This design was run with modified .lib files in place of the original ASAP7 PDK's. Gate delays, capacitances and power were changed (see the excerpt below), so these are not the results of the original ASAP7. The PDK's .lef, .gds and wire RC files are unchanged.

<file path="src/rtl/library_pkg.sv">
// Shared types and default geometry for the coordinate library writer.
package library_pkg;

  localparam int COORD_W_DEF = 5;
  localparam int SLOT_N_DEF  = 26;
  localparam int DEPTH_W_DEF = 11;

  typedef enum logic {
    IDLE = 1'b0,
    REC  = 1'b1
  } state_t;

  typedef struct packed {
    logic [COORD_W_DEF-1:0] x;
    logic [COORD_W_DEF-1:0] y;
  } coord_t;

endpackage

</file>
<file path="src/rtl/wrap_counter.sv">
// Modulo counter; wrap flags the terminal value so the owner can clear it.
module wrap_counter #(
  parameter int MAX = 26,
  parameter int W   = $clog2(MAX)
) (
  input  logic         clk,
  input  logic         rst,
  input  logic         enable,
  input  logic         clear,
  output logic [W-1:0] count,
  output logic         wrap
);

  always_ff @(posedge clk) begin
    if (rst || clear) begin
      count <= '0;
    end else if (enable) begin
      count <= count + 1'b1;
    end
  end

  assign wrap = (count == W'(MAX - 1));

endmodule

</file>
<file path="src/rtl/library_store_mc.sv">
// Records start..deny sessions of (x,y) samples into the library RAM,
// one slot per committed record, addressed {slot,index}.
module library_store_mc
  import library_pkg::*;
#(
  parameter int  COORD_W = COORD_W_DEF,
  parameter int  SLOT_N  = SLOT_N_DEF,
  parameter int  DEPTH_W = DEPTH_W_DEF,
  localparam int SLOT_W  = $clog2(SLOT_N)
) (
  input  logic                      i_clk,
  input  logic                      i_rst,
  input  logic                      i_start,
  input  logic                      i_valid,
  input  logic [COORD_W-1:0]        i_x,
  input  logic [COORD_W-1:0]        i_y,
  input  logic                      i_deny,
  input  logic                      i_abort,
  output logic                      o_wr_en,
  output logic [SLOT_W+DEPTH_W-1:0] o_addr,
  output logic [COORD_W-1:0]        o_x,
  output logic [COORD_W-1:0]        o_y,
  output logic                      o_busy,
  output logic [SLOT_W-1:0]         o_slot,
  output logic [DEPTH_W:0]          o_len,
  output logic                      o_len_valid,
  output logic                      o_overflow
);

  state_t              state;
  logic [DEPTH_W:0]    index;
  logic [SLOT_W-1:0]   slot;
  logic                slot_adv;
  logic                slot_last;
  logic                full;

  // index saturates at 2**DEPTH_W, so its top bit alone marks a full record
  assign full     = index[DEPTH_W];
  assign slot_adv = (state == REC) && i_deny && !i_abort;

  wrap_counter #(
    .MAX (SLOT_N),
    .W   (SLOT_W)
  ) u_slot (
    .clk    (i_clk),
    .rst    (i_rst),
    .enable (slot_adv),
    .clear  (slot_adv && slot_last),
    .count  (slot),
    .wrap   (slot_last)
  );

  assign o_slot = slot;

  always_ff @(posedge i_clk) begin
    if (i_rst) begin
      state       <= IDLE;
      index       <= '0;
      o_wr_en     <= 1'b0;
      o_addr      <= '0;
      o_x         <= '0;
      o_y         <= '0;
      o_busy      <= 1'b0;
      o_len       <= '0;
      o_len_valid <= 1'b0;
      o_overflow  <= 1'b0;
    end else begin
      o_wr_en     <= 1'b0;
      o_addr      <= '0;
      o_x         <= '0;
      o_y         <= '0;
      o_len_valid <= 1'b0;
      unique case (state)
        IDLE: begin
          if (i_start) begin
            state      <= REC;
            o_busy     <= 1'b1;
            index      <= '0;
            o_overflow <= 1'b0;
          end
        end
        REC: begin
          if (i_abort) begin
            state  <= IDLE;
            o_busy <= 1'b0;
          end else if (i_deny) begin
            state       <= IDLE;
            o_busy      <= 1'b0;
            o_len       <= index;
            o_len_valid <= 1'b1;
          end else if (i_valid) begin
            if (!full) begin
              o_wr_en <= 1'b1;
              o_addr  <= {slot, index[DEPTH_W-1:0]};
              o_x     <= i_x;
              o_y     <= i_y;
              index   <= index + 1'b1;
            end else begin
              o_overflow <= 1'b1;
            end
          end
        end
        default: state <= IDLE;
      endcase
    end
  end

endmodule
</file>
<file path="config.mk">
export PLATFORM = asap7
export DESIGN_NAME = library_store_mc
export DESIGN_NICKNAME = d
export VERILOG_FILES = /design/src/rtl/library_pkg.sv /design/src/rtl/wrap_counter.sv /design/src/rtl/library_store_mc.sv
export SDC_FILE = /design/constraint.sdc
export NUM_CORES = 1
export LEC_CHECK = 0
export BUFFER_PORTS_ARGS = -buffer_cell BUFx2_ASAP7_75t_R
export CAP_MARGIN = 15
export CORE_UTILIZATION = 50
export CORNER = TC
export CTS_CLUSTER_SIZE = 28
export DETAILED_ROUTE_END_ITERATION = 7
export PLACE_DENSITY_LB_ADDON = 0.15
export RECOVER_POWER = 100
export SETUP_SLACK_MARGIN = 20.0
export SLEW_MARGIN = 5
export SYNTH_ARGS = -nofsm -noshare
export SYNTH_HDL_FRONTEND = slang
export SYNTH_SLANG_ARGS = --single-unit
export TC_NLDM_LIB_FILES = /design/modified/asap7sc7p5t_AO_RVT_TT_nldm_211120.lib /design/modified/asap7sc7p5t_INVBUF_RVT_TT_nldm_220122.lib /design/modified/asap7sc7p5t_OA_RVT_TT_nldm_211120.lib /design/modified/asap7sc7p5t_SIMPLE_RVT_TT_nldm_211120.lib /design/modified/asap7sc7p5t_SEQ_RVT_TT_nldm_220123.lib
</file>
<file path="constraint.sdc">
# times in ps, capacitances in fF
create_clock -name i_clk -period 300 [get_ports i_clk]
set_input_delay 75 -clock i_clk [delete_from_list [all_inputs] [get_ports i_clk]]
set_output_delay 75 -clock i_clk [all_outputs]
set_load 2 [all_outputs]
</file>
<file path="asap7_excerpts/config.mk">
# Excerpt of asap7/config.mk
# The design's config.mk overrides what is set with ?=.
export DONT_USE_CELLS          = *x1p*_ASAP7* *xp*_ASAP7*
export DONT_USE_CELLS          += SDF* ICG*
export PLACE_DENSITY ?= 0.60
export MIN_ROUTING_LAYER       ?= M2
export MIN_CLK_ROUTING_LAYER   ?= M4
export MAX_ROUTING_LAYER       ?= M7
</file>
<file path="asap7_excerpts/tech.lef">
# Excerpt of asap7/lef/asap7_tech_1x_201209.lef
LAYER M2
  TYPE ROUTING ;
  DIRECTION HORIZONTAL ;
  WIDTH 0.018 ;
  PITCH 0.045 0.036 ;
END M2
LAYER M3
  TYPE ROUTING ;
  DIRECTION VERTICAL ;
  PITCH 0.036 ;
  WIDTH 0.018 ;
END M3
LAYER M4
  TYPE ROUTING ;
  DIRECTION HORIZONTAL ;
  PITCH 0.048 ;
  WIDTH 0.024 ;
END M4
LAYER M5
  TYPE ROUTING ;
  DIRECTION VERTICAL ;
  PITCH 0.048 ;
  WIDTH 0.024 ;
END M5
LAYER M6
  TYPE ROUTING ;
  DIRECTION HORIZONTAL ;
  PITCH 0.064 ;
  WIDTH 0.032 ;
END M6
LAYER M7
  TYPE ROUTING ;
  DIRECTION VERTICAL ;
  PITCH 0.064 ;
  WIDTH 0.032 ;
  TYPE ROUTING ;
  DIRECTION VERTICAL ;
END M7
# Excerpt of asap7/lef/asap7sc7p5t_28_R_1x_220121a.lef
SITE asap7sc7p5t
  CLASS CORE ;
  SIZE 0.054 BY 0.270 ;
END asap7sc7p5t
</file>
<file path="asap7_excerpts/setRC.tcl">
# Excerpt of asap7/setRC.tcl
# kohm/um and fF/um, for estimates until the routed wires are extracted.
set_layer_rc -layer M2 -resistance 4.62311E-02 -capacitance 1.84542E-01
set_layer_rc -layer M3 -resistance 3.63251E-02 -capacitance 1.53955E-01
set_layer_rc -layer M4 -resistance 2.03083E-02 -capacitance 1.89434E-01
set_layer_rc -layer M5 -resistance 1.93005E-02 -capacitance 1.71593E-01
set_layer_rc -layer M6 -resistance 1.18619E-02 -capacitance 1.76146E-01
set_layer_rc -layer M7 -resistance 1.25311E-02 -capacitance 1.47030E-01
set_wire_rc -signal -resistance 3.23151E-02 -capacitance 1.73323E-01
set_wire_rc -clock -resistance 5.13971E-02 -capacitance 1.44549E-01
</file>
<file path="asap7_excerpts/modified/cells.lib">
/* modified .lib: these are not the original PDK's values */
/* Excerpt of the modified library that the flow read. It holds, for a selection of cell families,
   the type with the most instances after synthesis of the first run. It also covers part of the
   worst setup path after synthesis of the first run. Some of that path's arcs have their delay
   table, with only the index points near the path's slews and loads. Of an arc's conditions, only
   those that set its delay on the path are kept. Further tables are examples, with their first few
   index points only. All files have the units and conditions of the first. Everything else is left
   out. */
/* /design/modified/asap7sc7p5t_AO_RVT_TT_nldm_211120.lib (modified) */
library (asap7sc7p5t_AO_RVT_TT_nldm_211120) {
  delay_model : table_lookup;
  capacitive_load_unit (1,ff);
  leakage_power_unit : "1pW";
  time_unit : "1ps";
  voltage_unit : "1V";
  nom_voltage : 0.7;
  lu_table_template (delay_template_7x7_x1) {
    variable_1 : input_net_transition;
    variable_2 : total_output_net_capacitance;
  }
  cell (AO21x1_ASAP7_75t_R) {
    area : 0.08748;
    leakage_power () {
      value : 54.5999;
    }
    pin (Y) {
      direction : output;
      function : "(A1 * A2) + (B)";
      timing () {
        related_pin : "A1";
        timing_sense : positive_unate;
        timing_type : combinational;
        cell_rise (delay_template_7x7_x1) {
          index_1 ("5, 10, 20");
          index_2 ("0.72, 1.44, 2.88");
          values ( \
            "13.2945, 15.9039, 20.6454", \
            "14.1779, 16.786, 21.5232", \
            "15.8006, 18.4114, 23.1582" \
          );
        }
      }
    }
    pin (A1) {
      direction : input;
      capacitance : 0.467061;
      rise_capacitance : 0.467061;
      fall_capacitance : 0.459882;
    }
    pin (A2) {
      direction : input;
      capacitance : 0.478817;
      rise_capacitance : 0.478817;
      fall_capacitance : 0.478472;
    }
    pin (B) {
      direction : input;
      capacitance : 0.479419;
      rise_capacitance : 0.474188;
      fall_capacitance : 0.479419;
    }
  }
}
/* /design/modified/asap7sc7p5t_INVBUF_RVT_TT_nldm_220122.lib (modified) */
library (asap7sc7p5t_INVBUF_RVT_TT_nldm_211120) {
  lu_table_template (delay_template_7x7_x1) {
    variable_1 : input_net_transition;
    variable_2 : total_output_net_capacitance;
  }
  power_lut_template (power_template_7x7_x1) {
    variable_1 : input_transition_time;
    variable_2 : total_output_net_capacitance;
  }
  cell (BUFx2_ASAP7_75t_R) {
    area : 0.0729;
    leakage_power () {
      value : 118.691;
    }
    pin (Y) {
      direction : output;
      function : "A";
    }
    pin (A) {
      direction : input;
      capacitance : 0.582364;
      rise_capacitance : 0.582364;
      fall_capacitance : 0.582311;
    }
  }
  cell (BUFx6f_ASAP7_75t_R) {
    area : 0.1458;
    pin (Y) {
      direction : output;
      function : "A";
      timing () {
        related_pin : "A";
        timing_sense : positive_unate;
        timing_type : combinational;
        cell_fall (delay_template_7x7_x1) {
          index_1 ("5, 10, 20, 40");
          index_2 ("2.88, 5.76");
          values ( \
            "11.2576, 12.8541", \
            "12.5569, 14.1547", \
            "15.0949, 16.67", \
            "19.3643, 21.0176" \
          );
        }
      }
    }
    pin (A) {
      direction : input;
      capacitance : 1.31113;
      rise_capacitance : 1.30984;
      fall_capacitance : 1.31113;
    }
  }
  cell (INVx1_ASAP7_75t_R) {
    area : 0.04374;
    leakage_power () {
      value : 28.1373;
    }
    pin (Y) {
      direction : output;
      function : "!A";
      timing () {
        related_pin : "A";
        timing_sense : negative_unate;
        timing_type : combinational;
        cell_fall (delay_template_7x7_x1) {
          index_1 ("5, 10");
          index_2 ("0.72, 1.44");
          values ( \
            "3.2428, 4.53396", \
            "4.16503, 5.48618" \
          );
        }
      }
      internal_power () {
        related_pin : "A";
        rise_power (power_template_7x7_x1) {
          index_1 ("5, 10, 20");
          index_2 ("0.72, 1.44, 2.88");
          values ( \
            "0.116713, 0.119767, 0.12183", \
            "0.111588, 0.114468, 0.115351", \
            "0.10979, 0.111612, 0.115232" \
          );
        }
      }
    }
    pin (A) {
      direction : input;
      capacitance : 0.533138;
      rise_capacitance : 0.533138;
      fall_capacitance : 0.532896;
    }
  }
}
/* /design/modified/asap7sc7p5t_OA_RVT_TT_nldm_211120.lib (modified) */
library (asap7sc7p5t_OA_RVT_TT_nldm_211120) {
  lu_table_template (delay_template_7x7_x1) {
    variable_1 : input_net_transition;
    variable_2 : total_output_net_capacitance;
  }
  cell (OA211x2_ASAP7_75t_R) {
    area : 0.11664;
    leakage_power () {
      value : 137.848;
    }
    pin (Y) {
      direction : output;
      function : "(A1 * B * C) + (A2 * B * C)";
      timing () {
        related_pin : "A1";
        timing_sense : positive_unate;
        timing_type : combinational;
        cell_rise (delay_template_7x7_x1) {
          index_1 ("5, 10, 20");
          index_2 ("1.44, 2.88, 5.76");
          values ( \
            "13.2851, 15.3993, 18.9293", \
            "13.9966, 16.1136, 19.6393", \
            "15.5596, 17.6689, 21.1843" \
          );
        }
      }
    }
    pin (A1) {
      direction : input;
      capacitance : 0.375831;
      rise_capacitance : 0.372005;
      fall_capacitance : 0.375831;
    }
    pin (A2) {
      direction : input;
      capacitance : 0.398019;
      rise_capacitance : 0.397821;
      fall_capacitance : 0.398019;
    }
    pin (B) {
      direction : input;
      capacitance : 0.303235;
      rise_capacitance : 0.303235;
      fall_capacitance : 0.298413;
    }
    pin (C) {
      direction : input;
      capacitance : 0.31143;
      rise_capacitance : 0.31143;
      fall_capacitance : 0.304809;
    }
  }
}
/* /design/modified/asap7sc7p5t_SIMPLE_RVT_TT_nldm_211120.lib (modified) */
library (asap7sc7p5t_SIMPLE_RVT_TT_nldm_211120) {
  lu_table_template (delay_template_7x7_x1) {
    variable_1 : input_net_transition;
    variable_2 : total_output_net_capacitance;
  }
  power_lut_template (power_template_7x7_x1) {
    variable_1 : input_transition_time;
    variable_2 : total_output_net_capacitance;
  }
  cell (AND2x4_ASAP7_75t_R) {
    area : 0.1458;
    pin (Y) {
      direction : output;
      function : "(A * B)";
      timing () {
        related_pin : "B";
        timing_sense : positive_unate;
        timing_type : combinational;
        cell_rise (delay_template_7x7_x1) {
          index_1 ("5, 10");
          index_2 ("2.88, 5.76");
          values ( \
            "12.1391, 14.4743", \
            "13.1163, 15.4434" \
          );
        }
      }
    }
    pin (A) {
      direction : input;
      capacitance : 0.859169;
      rise_capacitance : 0.859169;
      fall_capacitance : 0.840118;
    }
    pin (B) {
      direction : input;
      capacitance : 0.82859;
      rise_capacitance : 0.827778;
      fall_capacitance : 0.82859;
    }
  }
  cell (AND3x1_ASAP7_75t_R) {
    area : 0.08748;
    leakage_power () {
      value : 80.608;
    }
    pin (Y) {
      direction : output;
      function : "(A * B * C)";
      internal_power () {
        related_pin : "C";
        rise_power (power_template_7x7_x1) {
          index_1 ("5, 10, 20");
          index_2 ("0.72, 1.44");
          values ( \
            "0.0884578, 0.0923165", \
            "0.085549, 0.0892308", \
            "0.0812606, 0.0846011" \
          );
        }
      }
    }
    pin (A) {
      direction : input;
      capacitance : 0.495394;
      rise_capacitance : 0.494846;
      fall_capacitance : 0.495394;
    }
    pin (B) {
      direction : input;
      capacitance : 0.464533;
      rise_capacitance : 0.464533;
      fall_capacitance : 0.454525;
    }
    pin (C) {
      direction : input;
      capacitance : 0.463924;
      rise_capacitance : 0.463924;
      fall_capacitance : 0.452993;
    }
  }
  cell (NAND2x1_ASAP7_75t_R) {
    area : 0.08748;
    leakage_power () {
      value : 44.7054;
    }
    pin (Y) {
      direction : output;
      function : "(!A) + (!B)";
      timing () {
        related_pin : "A";
        timing_sense : negative_unate;
        timing_type : combinational;
        cell_rise (delay_template_7x7_x1) {
          index_1 ("5, 10");
          index_2 ("0.72, 1.44, 2.88");
          values ( \
            "7.78283, 10.006, 14.3421", \
            "9.06937, 11.3655, 15.6871" \
          );
        }
      }
    }
    pin (A) {
      direction : input;
      capacitance : 0.742637;
      rise_capacitance : 0.742637;
      fall_capacitance : 0.715478;
    }
    pin (B) {
      direction : input;
      capacitance : 0.742748;
      rise_capacitance : 0.741632;
      fall_capacitance : 0.742748;
    }
  }
  cell (NOR2x1_ASAP7_75t_R) {
    area : 0.08748;
    leakage_power () {
      value : 73.0359;
    }
    pin (Y) {
      direction : output;
      function : "(!A * !B)";
      timing () {
        related_pin : "A";
        timing_sense : negative_unate;
        timing_type : combinational;
        cell_rise (delay_template_7x7_x1) {
          index_1 ("5, 10");
          index_2 ("0.72, 1.44, 2.88");
          values ( \
            "6.17244, 8.03836, 11.7142", \
            "7.17242, 9.05307, 12.7481" \
          );
        }
      }
    }
    pin (A) {
      direction : input;
      capacitance : 0.771047;
      rise_capacitance : 0.742082;
      fall_capacitance : 0.771047;
    }
    pin (B) {
      direction : input;
      capacitance : 0.783229;
      rise_capacitance : 0.783229;
      fall_capacitance : 0.781327;
    }
  }
  cell (OR2x2_ASAP7_75t_R) {
    area : 0.08748;
    leakage_power () {
      value : 63.0781;
    }
    pin (Y) {
      direction : output;
      function : "(A) + (B)";
    }
    pin (A) {
      direction : input;
      capacitance : 0.506717;
      rise_capacitance : 0.495458;
      fall_capacitance : 0.506717;
    }
    pin (B) {
      direction : input;
      capacitance : 0.520764;
      rise_capacitance : 0.520764;
      fall_capacitance : 0.519559;
    }
  }
  cell (OR3x1_ASAP7_75t_R) {
    area : 0.08748;
    pin (Y) {
      direction : output;
      function : "(A) + (B) + (C)";
      timing () {
        related_pin : "B";
        timing_sense : positive_unate;
        timing_type : combinational;
        cell_fall (delay_template_7x7_x1) {
          index_1 ("5, 10, 20");
          index_2 ("0.72, 1.44, 2.88");
          values ( \
            "20.2983, 22.9616, 27.3408", \
            "21.1422, 23.7956, 28.1896", \
            "22.9149, 25.5694, 29.9608" \
          );
        }
      }
    }
    pin (A) {
      direction : input;
      capacitance : 0.591509;
      rise_capacitance : 0.591509;
      fall_capacitance : 0.589412;
    }
    pin (B) {
      direction : input;
      capacitance : 0.553062;
      rise_capacitance : 0.541743;
      fall_capacitance : 0.553062;
    }
    pin (C) {
      direction : input;
      capacitance : 0.553348;
      rise_capacitance : 0.540973;
      fall_capacitance : 0.553348;
    }
  }
  cell (OR5x1_ASAP7_75t_R) {
    area : 0.11664;
    pin (Y) {
      direction : output;
      function : "(A) + (B) + (C) + (D) + (E)";
      timing () {
        related_pin : "E";
        timing_sense : positive_unate;
        timing_type : combinational;
        cell_fall (delay_template_7x7_x1) {
          index_1 ("5, 10");
          index_2 ("1.44, 2.88, 5.76");
          values ( \
            "36.9895, 42.3501, 51.1304", \
            "37.7777, 43.1693, 51.9466" \
          );
        }
      }
    }
    pin (A) {
      direction : input;
      capacitance : 0.516661;
      rise_capacitance : 0.516661;
      fall_capacitance : 0.515297;
    }
    pin (B) {
      direction : input;
      capacitance : 0.469667;
      rise_capacitance : 0.458156;
      fall_capacitance : 0.469667;
    }
    pin (C) {
      direction : input;
      capacitance : 0.468006;
      rise_capacitance : 0.456165;
      fall_capacitance : 0.468006;
    }
    pin (D) {
      direction : input;
      capacitance : 0.468636;
      rise_capacitance : 0.457041;
      fall_capacitance : 0.468636;
    }
    pin (E) {
      direction : input;
      capacitance : 0.505944;
      rise_capacitance : 0.493509;
      fall_capacitance : 0.505944;
    }
  }
  cell (XNOR2x1_ASAP7_75t_R) {
    area : 0.17496;
    leakage_power () {
      value : 160.32;
    }
    pin (Y) {
      direction : output;
      function : "(A * B) + (!A * !B)";
    }
    pin (A) {
      direction : input;
      capacitance : 1.58034;
      rise_capacitance : 1.54581;
      fall_capacitance : 1.58034;
    }
    pin (B) {
      direction : input;
      capacitance : 1.577;
      rise_capacitance : 1.56566;
      fall_capacitance : 1.577;
    }
  }
  cell (XOR2x2_ASAP7_75t_R) {
    area : 0.16038;
    pin (Y) {
      direction : output;
      function : "(A * !B) + (!A * B)";
      timing () {
        related_pin : "B";
        timing_sense : negative_unate;
        timing_type : combinational;
        when : "A";
        cell_rise (delay_template_7x7_x1) {
          index_1 ("10, 20, 40");
          index_2 ("1.44, 2.88, 5.76");
          values ( \
            "30.1619, 33.4976, 39.2088", \
            "33.2107, 36.546, 42.2741", \
            "38.3818, 41.775, 47.4994" \
          );
        }
      }
    }
    pin (A) {
      direction : input;
      capacitance : 0.95767;
      rise_capacitance : 0.872713;
      fall_capacitance : 0.95767;
    }
    pin (B) {
      direction : input;
      capacitance : 1.01091;
      rise_capacitance : 1.01091;
      fall_capacitance : 1.00291;
    }
  }
}
/* /design/modified/asap7sc7p5t_SEQ_RVT_TT_nldm_220123.lib (modified) */
library (asap7sc7p5t_SEQ_RVT_TT_nldm_220123) {
  lu_table_template (delay_template_7x7) {
    variable_1 : input_net_transition;
    variable_2 : total_output_net_capacitance;
  }
  power_lut_template (passive_power_template_7x1) {
    variable_1 : input_transition_time;
  }
  cell (DFFHQNx1_ASAP7_75t_R) {
    area : 0.2916;
    leakage_power () {
      value : 183.79;
    }
    pin (QN) {
      direction : output;
      function : "IQN";
      timing () {
        related_pin : "CLK";
        timing_sense : non_unate;
        timing_type : rising_edge;
        cell_rise (delay_template_7x7) {
          index_1 ("5, 10");
          index_2 ("0.72, 1.44, 2.88");
          values ( \
            "41.7282, 46.0651, 53.1285", \
            "43.2641, 47.6058, 54.6707" \
          );
        }
      }
    }
    pin (CLK) {
      direction : input;
      capacitance : 0.493725;
      rise_capacitance : 0.493446;
      fall_capacitance : 0.493725;
      internal_power () {
        when : "(!D * !QN)";
        fall_power (passive_power_template_7x1) {
          index_1 ("5, 10, 20");
          values ( \
            "0.504977, 0.501956, 0.496765" \
          );
        }
      }
    }
    pin (D) {
      direction : input;
      capacitance : 0.581175;
      rise_capacitance : 0.581175;
      fall_capacitance : 0.577934;
    }
    ff (IQN,IQNN) {
      clocked_on : "CLK";
      next_state : "!D";
    }
  }
}
</file>
The following results are with the modified .lib, not the original.
==> After elaboration in Yosys (flattened, before gate mapping) <==
Cells that the tools add are included.
{ "word_totals": {"register_bits": 60, "output_inout_bits": 47, "in_bits": 16, "elab_cells": 60} }
{ "classes": {"n_mux": 22, "add_sub_neg": 2, "n_eq_ne": 8, "n_reduce_logical": 13, "n_bitwise": 3} }
{ "op_table": {"columns": ["op", "count"], "rows": [
  ["2-to-1 mux 12 bit", 5],
  ["case mux 12 bit (2 select lines)", 1],
  ["2-to-1 mux 1 bit", 13],
  ["adder 12 x 1 -> 12 bit, second input constant", 1],
  ["!= test 2 bit, second input constant", 5],
  ["AND reduction 5 bit", 2],
  ["case mux 1 bit (2 select lines)", 3],
  ["OR reduction 6 bit", 1],
  ["adder 5 x 1 -> 5 bit, second input constant", 1],
  ["equality test 5 bit, second input constant", 1],
  ["OR reduction 5 bit", 1],
  ["AND reduction 4 bit", 1],
  ["logical AND 1 bit", 3],
  ["!= test 3 bit, second input constant", 1],
  ["NOT 1 bit", 3],
  ["AND reduction 3 bit", 1],
  ["OR reduction 3 bit", 1],
  ["!= test 2 x 1 -> 1 bit, second input constant", 1],
  ["AND reduction 2 bit", 1],
  ["logical NOT 1 bit", 1],
  ["logical OR 1 bit", 1]
]} }

==> Depth between registers and ports, before layout <==
Gate-level depths: netlist of the first run.
{ "depth": {"word_depth": 6, "depth_mapped": 7, "ltp_nobuf": 5} }

==> Hierarchy <==
From an unflattened synthesis of the first run, not the netlist that was laid out.
{ "hier_totals": {"hier_cells": 281, "area_unflattened_um2": 35.721} }
{ "by_module_without_submodules": {"columns": ["module", "instances", "cells_each", "area_each_um2", "seq_area_each_um2"], "rows": [
  ["library_store_mc", 1, 256, 32.382, 16.038],
  ["wrap_counter", 1, 25, 3.339, 1.458]
]} }

==> Worst setup path before layout of the first run <==
Ideal clock, no wire load.
{ "synth_timing": {"path_kind": "input-to-reg", "startpoint": "in i_valid", "endpoint": "reg index[7]", "arrival_ps": 193.9, "setup_ps": 9.1, "path_stages": 6, "setup_slack_ps": 97.0, "path_cell_list": "INVx1 -> OR5x1 -> BUFx6f -> OR3x1 -> XOR2x2 -> AND2x4"} }
{ "synth_via": {"elab_chain_len": 2} }
{ "synth_lines": {"columns": ["item", "line_no", "source"], "rows": [
  ["start, declared", "library_store_mc.sv:14", "input logic i_valid,"],
  ["!= test 2 bit (no line)", null, null],
  ["AND reduction 5 bit (no line)", null, null],
  ["end signal, assigned", "library_store_mc.sv:97", "index <= index + 1'b1;"],
  ["end, declared", "library_store_mc.sv:31", "logic [DEPTH_W:0] index;"]
]} }
No other way between the ends.
A chain may end at the register's enable or synchronous reset.

==> Worst setup path in the final report of the first run <==
{ "layout_timing": {"startpoint": "reg state", "endpoint": "reg index[4]"} }
{ "layout_via": {"elab_chain_len": 3} }
{ "layout_lines": {"columns": ["item", "line_no", "source"], "rows": [
  ["start, declared", "library_store_mc.sv:30", "state_t state;"],
  ["start signal, assigned", "library_store_mc.sv:57", "state <= IDLE;"],
  ["start signal, assigned", "library_store_mc.sv:76", "state <= REC;"],
  ["start signal, assigned", "library_store_mc.sv:84", "state <= IDLE;"],
  ["NOT 1 bit (no line)", null, null],
  ["!= test 2 bit (no line)", null, null],
  ["AND reduction 5 bit (no line)", null, null]
]} }
Parallel ways exist; a longest one is shown, timed or not.

==> Use of the excerpt's cells after synthesis of the first run <==
{ "synth_cells_by_type": {"columns": ["lib_cell", "count", "area_um2"], "rows": [
  ["DFFHQNx1", 60, 17.496],
  ["INVx1", 53, 2.318],
  ["AND3x1", 21, 1.837],
  ["BUFx2", 19, 1.385],
  ["NAND2x1", 16, 1.400],
  ["OA211x2", 13, 1.516],
  ["NOR2x1", 12, 1.050],
  ["AO21x1", 9, 0.787],
  ["OR2x2", 8, 0.700],
  ["OR3x1", 6, 0.525],
  ["AND2x4", 3, 0.437],
  ["BUFx6f", 3, 0.437],
  ["XNOR2x1", 2, 0.350],
  ["XOR2x2", 2, 0.321],
  ["OR5x1", 1, 0.117],
  ["types not in the excerpt (10)", 38, 4.214],
  ["all cells", 266, 34.890]
]} }

==> Slew, load and delay along the worst setup path after synthesis of the first run <==
Ideal clock, no wire load.
{ "synth_launch": {"path_kind": "input-to-reg", "port_arrival_ps": 75.0} }
{ "synth_arcs": {"columns": ["lib_cell", "arc", "edge_in_out", "input_transition_ps", "fanout", "load_fF", "arc_delay_ps"], "rows": [
  ["INVx1", "A->Y", "rise->fall", 0.0, 2, 1.07, 2.9],
  ["OR5x1", "E->Y", "fall->fall", 4.4, 2, 1.77, 38.1],
  ["BUFx6f", "A->Y", "fall->fall", 17.7, 10, 5.57, 16.0],
  ["OR3x1", "B->Y", "fall->fall", 7.9, 1, 1.00, 21.8],
  ["XOR2x2", "B->Y", "fall->rise", 10.7, 1, 0.83, 29.0],
  ["AND2x4", "B->Y", "rise->rise", 9.1, 1, 0.58, 11.1]
]} }
{ "synth_capture": {"arrival_ps": 193.9, "required_time_ps": 290.9, "setup_slack_ps": 97.0} }

The following results are with the modified .lib, not the original.
==> reports/metrics.yaml, run 1 <==
worst_path_max_delay_cell: "DFFHQNx1"
period_share: 0.705
placed_area_um2: 39.4
p_sw_frac: 0.267
worstPathMaxFanout: 11
placedCellCount: 367
die_y_um: 10.4
critical_path_buf_inv_count: 0
synth.top_cell.area_share: 0.501
gp_congestion: 0.530
finalHoldViolations: 0
grt_max_degree: 28
wirelength_um: 527
crit_family: "flip-flops"
synthesis.area_um2: 34.9
dr.first_iter.drc_count: 50
vdd_ir_drop_max_mv: 2.02
cts.clk_slew.worst_paths_ps: 21
critPathMaxStageDelay_ps: 69
first_global_vias: 2098
arrival_ps: 242
crit_chain: "OR5x1, AO21x1, XOR2x2, AND2x2"
timing.rr.start: "state"
syn_area_per_cell_um2: 0.131
cts_sinks: 60
num_rows: 30
outcome: "finished, final reports clean"
multi_input_area_um2: 13.2
drive_gt1_frac: 0.368
drc_errors: 0
synthArstFlopShare: 0
postCtsHoldBufs: 0
power_density_mw_per_mm2: 8800
tns_ps: 0
layout.nets: 334
relSlewSlack: 0.756
p_seq_frac: 0.599
synth_flop_cell: "DFFHQNx1"
numCtsBuffers: 9
reg2reg_depth: 4
hold_depth: 2
first_pass_iters: 4
ioPinCount: 63
die_w_um: 10.4
r2r-end: "index[4]"
overflow: 0
finClkSkew_ps: 3.27
post-dp-hpwl_um: 397
setup_violations: 0
hold_class: "primary input to flop"
synth.distinct_cells: 25
cts_tree: "built"
vias: 2156
cts_resized: 0
track_usage: 0.0636
detail_route.wl_per_cell_um: 1.38
p_int_uw: 260
clock_latency_ps: 42
clockBufferDepth: 2
p_leak_uw: 0.0284
vias_per_cell: 5.66
synth_cells: 266
pwr-share-comb: 0.065
synth_nets: 282
seq_area_um2: 17.5
timing.hold.ws_ps: 38.5
fillCellCount: 384
clkPwrFrac: 0.336
mostFrequentLayoutCells: "BUFx2, DFFHQNx1, INVx1"
ant_nets: 0
slew_viol_final: 0
start_util: 0.518
r2r_slack_ps: 89
io_buffer_count: 62
grt_pass1_wl_um: 877
rsz0062_at_grt: "false"
ys_warn_count: 1
critPathCaptureType: "flop"
die_area_um2: 107
synth_seq_cells: 60
worstMarginPinSlew_ps: 78.0
crit_type: "flop to flop"
start_kind: "flop"
required_ps: 331
hold_end: "o_x[1]"
synth_area_leader_cell: "DFFHQNx1"
area_growth_pct: 15.8
seq_area_frac_synth: 0.501
fin_crit_ps: 211
p_sw_uw: 94.9
htree_num_levels: 3
fin_cells: 381
coreArea_um2: 67.4
fmax_mhz: 4730
cts_root_buf: "BUFx2"
post-cts-setup-buffer-count: 0
final_core_util: 0.600
ys_top_cells_by_area: "DFFHQNx1, INVx1, AND3x1"
finish.instance_area_um2: 40.4
min_from: "i_x[1]"
max_cap_violations: 0
diodes: 0
final_common_cell: "BUFx2"
[per-stage QoR]
step           power [uW]  setup slack (ps)
2_1_floorplan         239              97.0
3_3_place_gp          244              72.2
3_5_place_dp          244              70.7
4_1_cts               358              87.7
5_1_grt               366              81.4
6_report              355              88.5
[state kept, by name, indices dropped and copies added (netlist names)]
signal,flops
o_len_valid,1
o_len,12
u_slot.count,5
o_addr,16
o_busy,1
state,1
o_overflow,1
o_x,5
o_y,5
o_wr_en,1
index,12
[per-layer routing]
metal,GRT usage,wire length [um]
M6,0,0
M2,0.129,208
M4,0.0260,39
M3,0.118,245
M7,0,0
M5,0.0402,34
[kinds of logic (layout without fill, tap and decap cells)]
logic type      after synthesis  in the layout  share of synthesized area
flops                        60             60                      0.501
xor+xnor                      6              6                     0.0284
buf+inv                      76            131                      0.121
simple gates                 85             85                      0.224
compound gates               39             39                      0.125
[cell type report]
type / count / share of cell area
inverters: 53 / 0.0574
multi-input cells: 130 / 0.326
clock buffers: 9 / 0.0162
repair buffers: 64 / 0.116
flip-flops and latches: 60 / 0.433
clock inverters: 5 / 0.00794
well taps: 60 / 0.0433
[power groups by stage]
stage | Combinational, uW | Clock, uW | Sequential (uW)
floorplan | 18.3 | 0 | 220
global placement | 23.2 | 0 | 221
detailed placement | 23.3 | 0 | 221
CTS | 23.4 | 122 | 213
global route | 24.4 | 129 | 213
finish | 23.1 | 120 | 213
[synthesized netlist by cell type (4+ instances only)]
cell and n:
DFFHQNx1 60, INVx1 53, AND3x1 21, BUFx2 19
NAND2x1 16, OA211x2 13, NOR2x1 12, AND2x2 9
AO21x1 9, OR2x2 8, OAI21x1 6, OR3x1 6
OR4x1 6, AOI21x1 5, OA21x2 4
[worst max path at each step]
| stage | slack [ps] | depth (start not counted) | endpoint | from |
|---|---|---|---|---|
| CTS | 88 | 2 | o_slot[2] | u_slot.count[2] |
| floorplan | 97 | 6 | index[7] | i_valid |
| finish | 89 | 4 | index[4] | state |
| detailed placement | 71 | 5 | index[4] | i_abort |
| global placement | 72 | 5 | index[4] | i_abort |
| global route | 81 | 2 | o_slot[2] | u_slot.count[2] |
Note: power is estimated with default switching activity, not from simulation.
==> run 2: changes to the inputs <==
==> constraint.sdc (replaced) <==
# times in ps, capacitances in fF
create_clock -name i_clk -period 200 [get_ports i_clk]
set_input_delay 50 -clock i_clk [delete_from_list [all_inputs] [get_ports i_clk]]
set_output_delay 50 -clock i_clk [all_outputs]
set_load 2 [all_outputs]
The following results are with the modified .lib, not the original.
==> reports/metrics.yaml, run 2 (synthesis gave the netlist of run 1 again) <==
period_share: 0.915  # +0.210
num_rows: 30  # unchanged
ant_nets: 0  # unchanged
overflow: 0  # unchanged
coreArea_um2: 67.4  # unchanged
wirelength_um: 538  # +2.1%
place_ws_ps: 11.3  # -59.4 ps
finClkSkew_ps: 3.75  # +0.480 ps
start_kind: "flop"
area_growth_pct: 20.7
io_buffer_count: 62  # unchanged
detail_route.wl_per_cell_um: 1.34  # -3.0%
drive_gt1_frac: 0.408  # +0.0400
cts_root_buf: "BUFx2"
fmax_mhz: 5460  # +16%
largest_registers: "o_addr: 16 flops, index: 12 flops, o_len: 12 flops"
first_pass_iters: 3  # -1
power_density_mw_per_mm2: 12800  # +45%
die_w_um: 10.4  # unchanged
dr.first_iter.drc_count: 53  # +6.0%
rsz0062_at_grt: "true"
mostFrequentLayoutCells: "BUFx2, DFFHQNx1, INVx1"
vias_per_cell: 5.58  # -1.4%
start_util: 0.518  # unchanged
first_global_vias: 2150  # +2.5%
numCtsBuffers: 9  # unchanged
required_ps: 233  # -98 ps
drc_errors: 0  # unchanged
multi_input_area_um2: 13.2  # unchanged
max_cap_violations: 0  # unchanged
min_from: "i_x[3]"
grt_max_degree: 22  # -21%
outcome: "finished, final reports clean"
hold_class: "primary input to flop"
die_area_um2: 107  # unchanged
clock_latency_ps: 43  # about the same
tns_ps: 0  # unchanged
worstMarginPinSlew_ps: 51.4  # -26.6 ps
vias: 2237  # +3.8%
setup_violations: 0  # unchanged
cts_tree: "built"
cts.clk_slew.worst_paths_ps: 22  # about the same
finalWorstSetupSlack_ps: 17.0  # -71.6 ps
fin_crit_ps: 183  # -28.4 ps
final_common_cell: "BUFx2"
htree_num_levels: 3  # unchanged
largest_register: "o_addr"
cts_sinks: 60  # unchanged
grt_pass1_wl_um: 879  # +0.23%
vdd_ir_drop_max_mv: 2.82  # +39%
track_usage: 0.0640  # +0.000393
layout.nets: 355  # +6.3%
ioPinCount: 63  # unchanged
crit_type: "flop to flop"
die_y_um: 10.4  # unchanged
seq_area_um2: 17.5  # unchanged
timing.rr.start: "index[0]"
fillCellCount: 415  # +8.1%
gp_congestion: 0.524  # -1.1%
relSlewSlack: 0.839  # +0.0830
clockBufferDepth: 2  # unchanged
slew_viol_final: 0  # unchanged
largest_reg_flops: 16  # unchanged
arrival_ps: 216  # -27 ps
p_leak_uw: 0.0317  # +12%
finalHoldViolations: 0  # unchanged
crit_start: "index[0]"
worstPathMaxFanout: 3  # -8
diodes: 0  # unchanged
critPathCaptureType: "flop"
post-dp-hpwl_um: 407  # +2.3%
postCtsHoldBufs: 0  # unchanged
[run 2: metrics by stage]
| stage | area [um^2] | instances | hold slack [ps] | total power (uW) | util |
|---|---|---|---|---|---|
| after floorplan | 34.9 | 266 | 45.2 | 358 | - |
| after global placement | 40.6 | 380 | 46.4 | 368 | 0.602 |
| after detailed placement | 40.6 | 380 | 46.6 | 368 | 0.602 |
| after CTS | 41.8 | 396 | 11.8 | 539 | 0.620 |
| after global routing | 42.1 | 401 | 9.64 | 551 | 0.625 |
| final | 42.1 | 401 | 12.9 | 538 | 0.625 |
[run 2: cell type report]
cell class / instances / area share
Clock buffer: 9 / 0.0156
Clock inverter: 4 / 0.00692
Inverter: 53 / 0.0550
Multi-Input combinational cell: 130 / 0.313
Sequential cell: 60 / 0.415
Tap cell: 60 / 0.0415
Timing Repair Buffer: 85 / 0.153
[run 2: critical path: stages, from the launching register on]
cell and delay (ps):
DFFHQNx1 50, OR3x1 25, BUFx2 15, OR2x2 19
OR3x1 23, XOR2x2 29, AND2x4 11
[run 2: worst paths after layout]
check	endpoint	slack, ps	cells after the start
worst min-delay path	o_x[3]	13	2
worst max register to register	index[7]	17	6
worst max-delay path	index[7]	17	6
worst min register to register	o_overflow	46	2
[run 2: power by group]
part / leakage, uW / switching (uW) / internal [uW] / total, uW
Combinational: 0.0205 / 19.4 / 18.1 / 37.5
Clock: 0.000703 / 124 / 57.5 / 182
Sequential: 0.0105 / 1.59 / 317 / 318
[run 2: routing by layer]
layer	routed length (um)	track usage	vias up
M2	222	0.129	1118
M3	244	0.119	106
M7	0	0	-
M6	0	0	0
M4	36	0.0253	48
M5	35	0.0429	0
M1	-	-	965
[run 2: what timing repair did]
action,CTS,global route
pin swaps,3,6
setup buffers,3,5
endpoints found under the setup margin,5,5
gates resized for setup,1,0
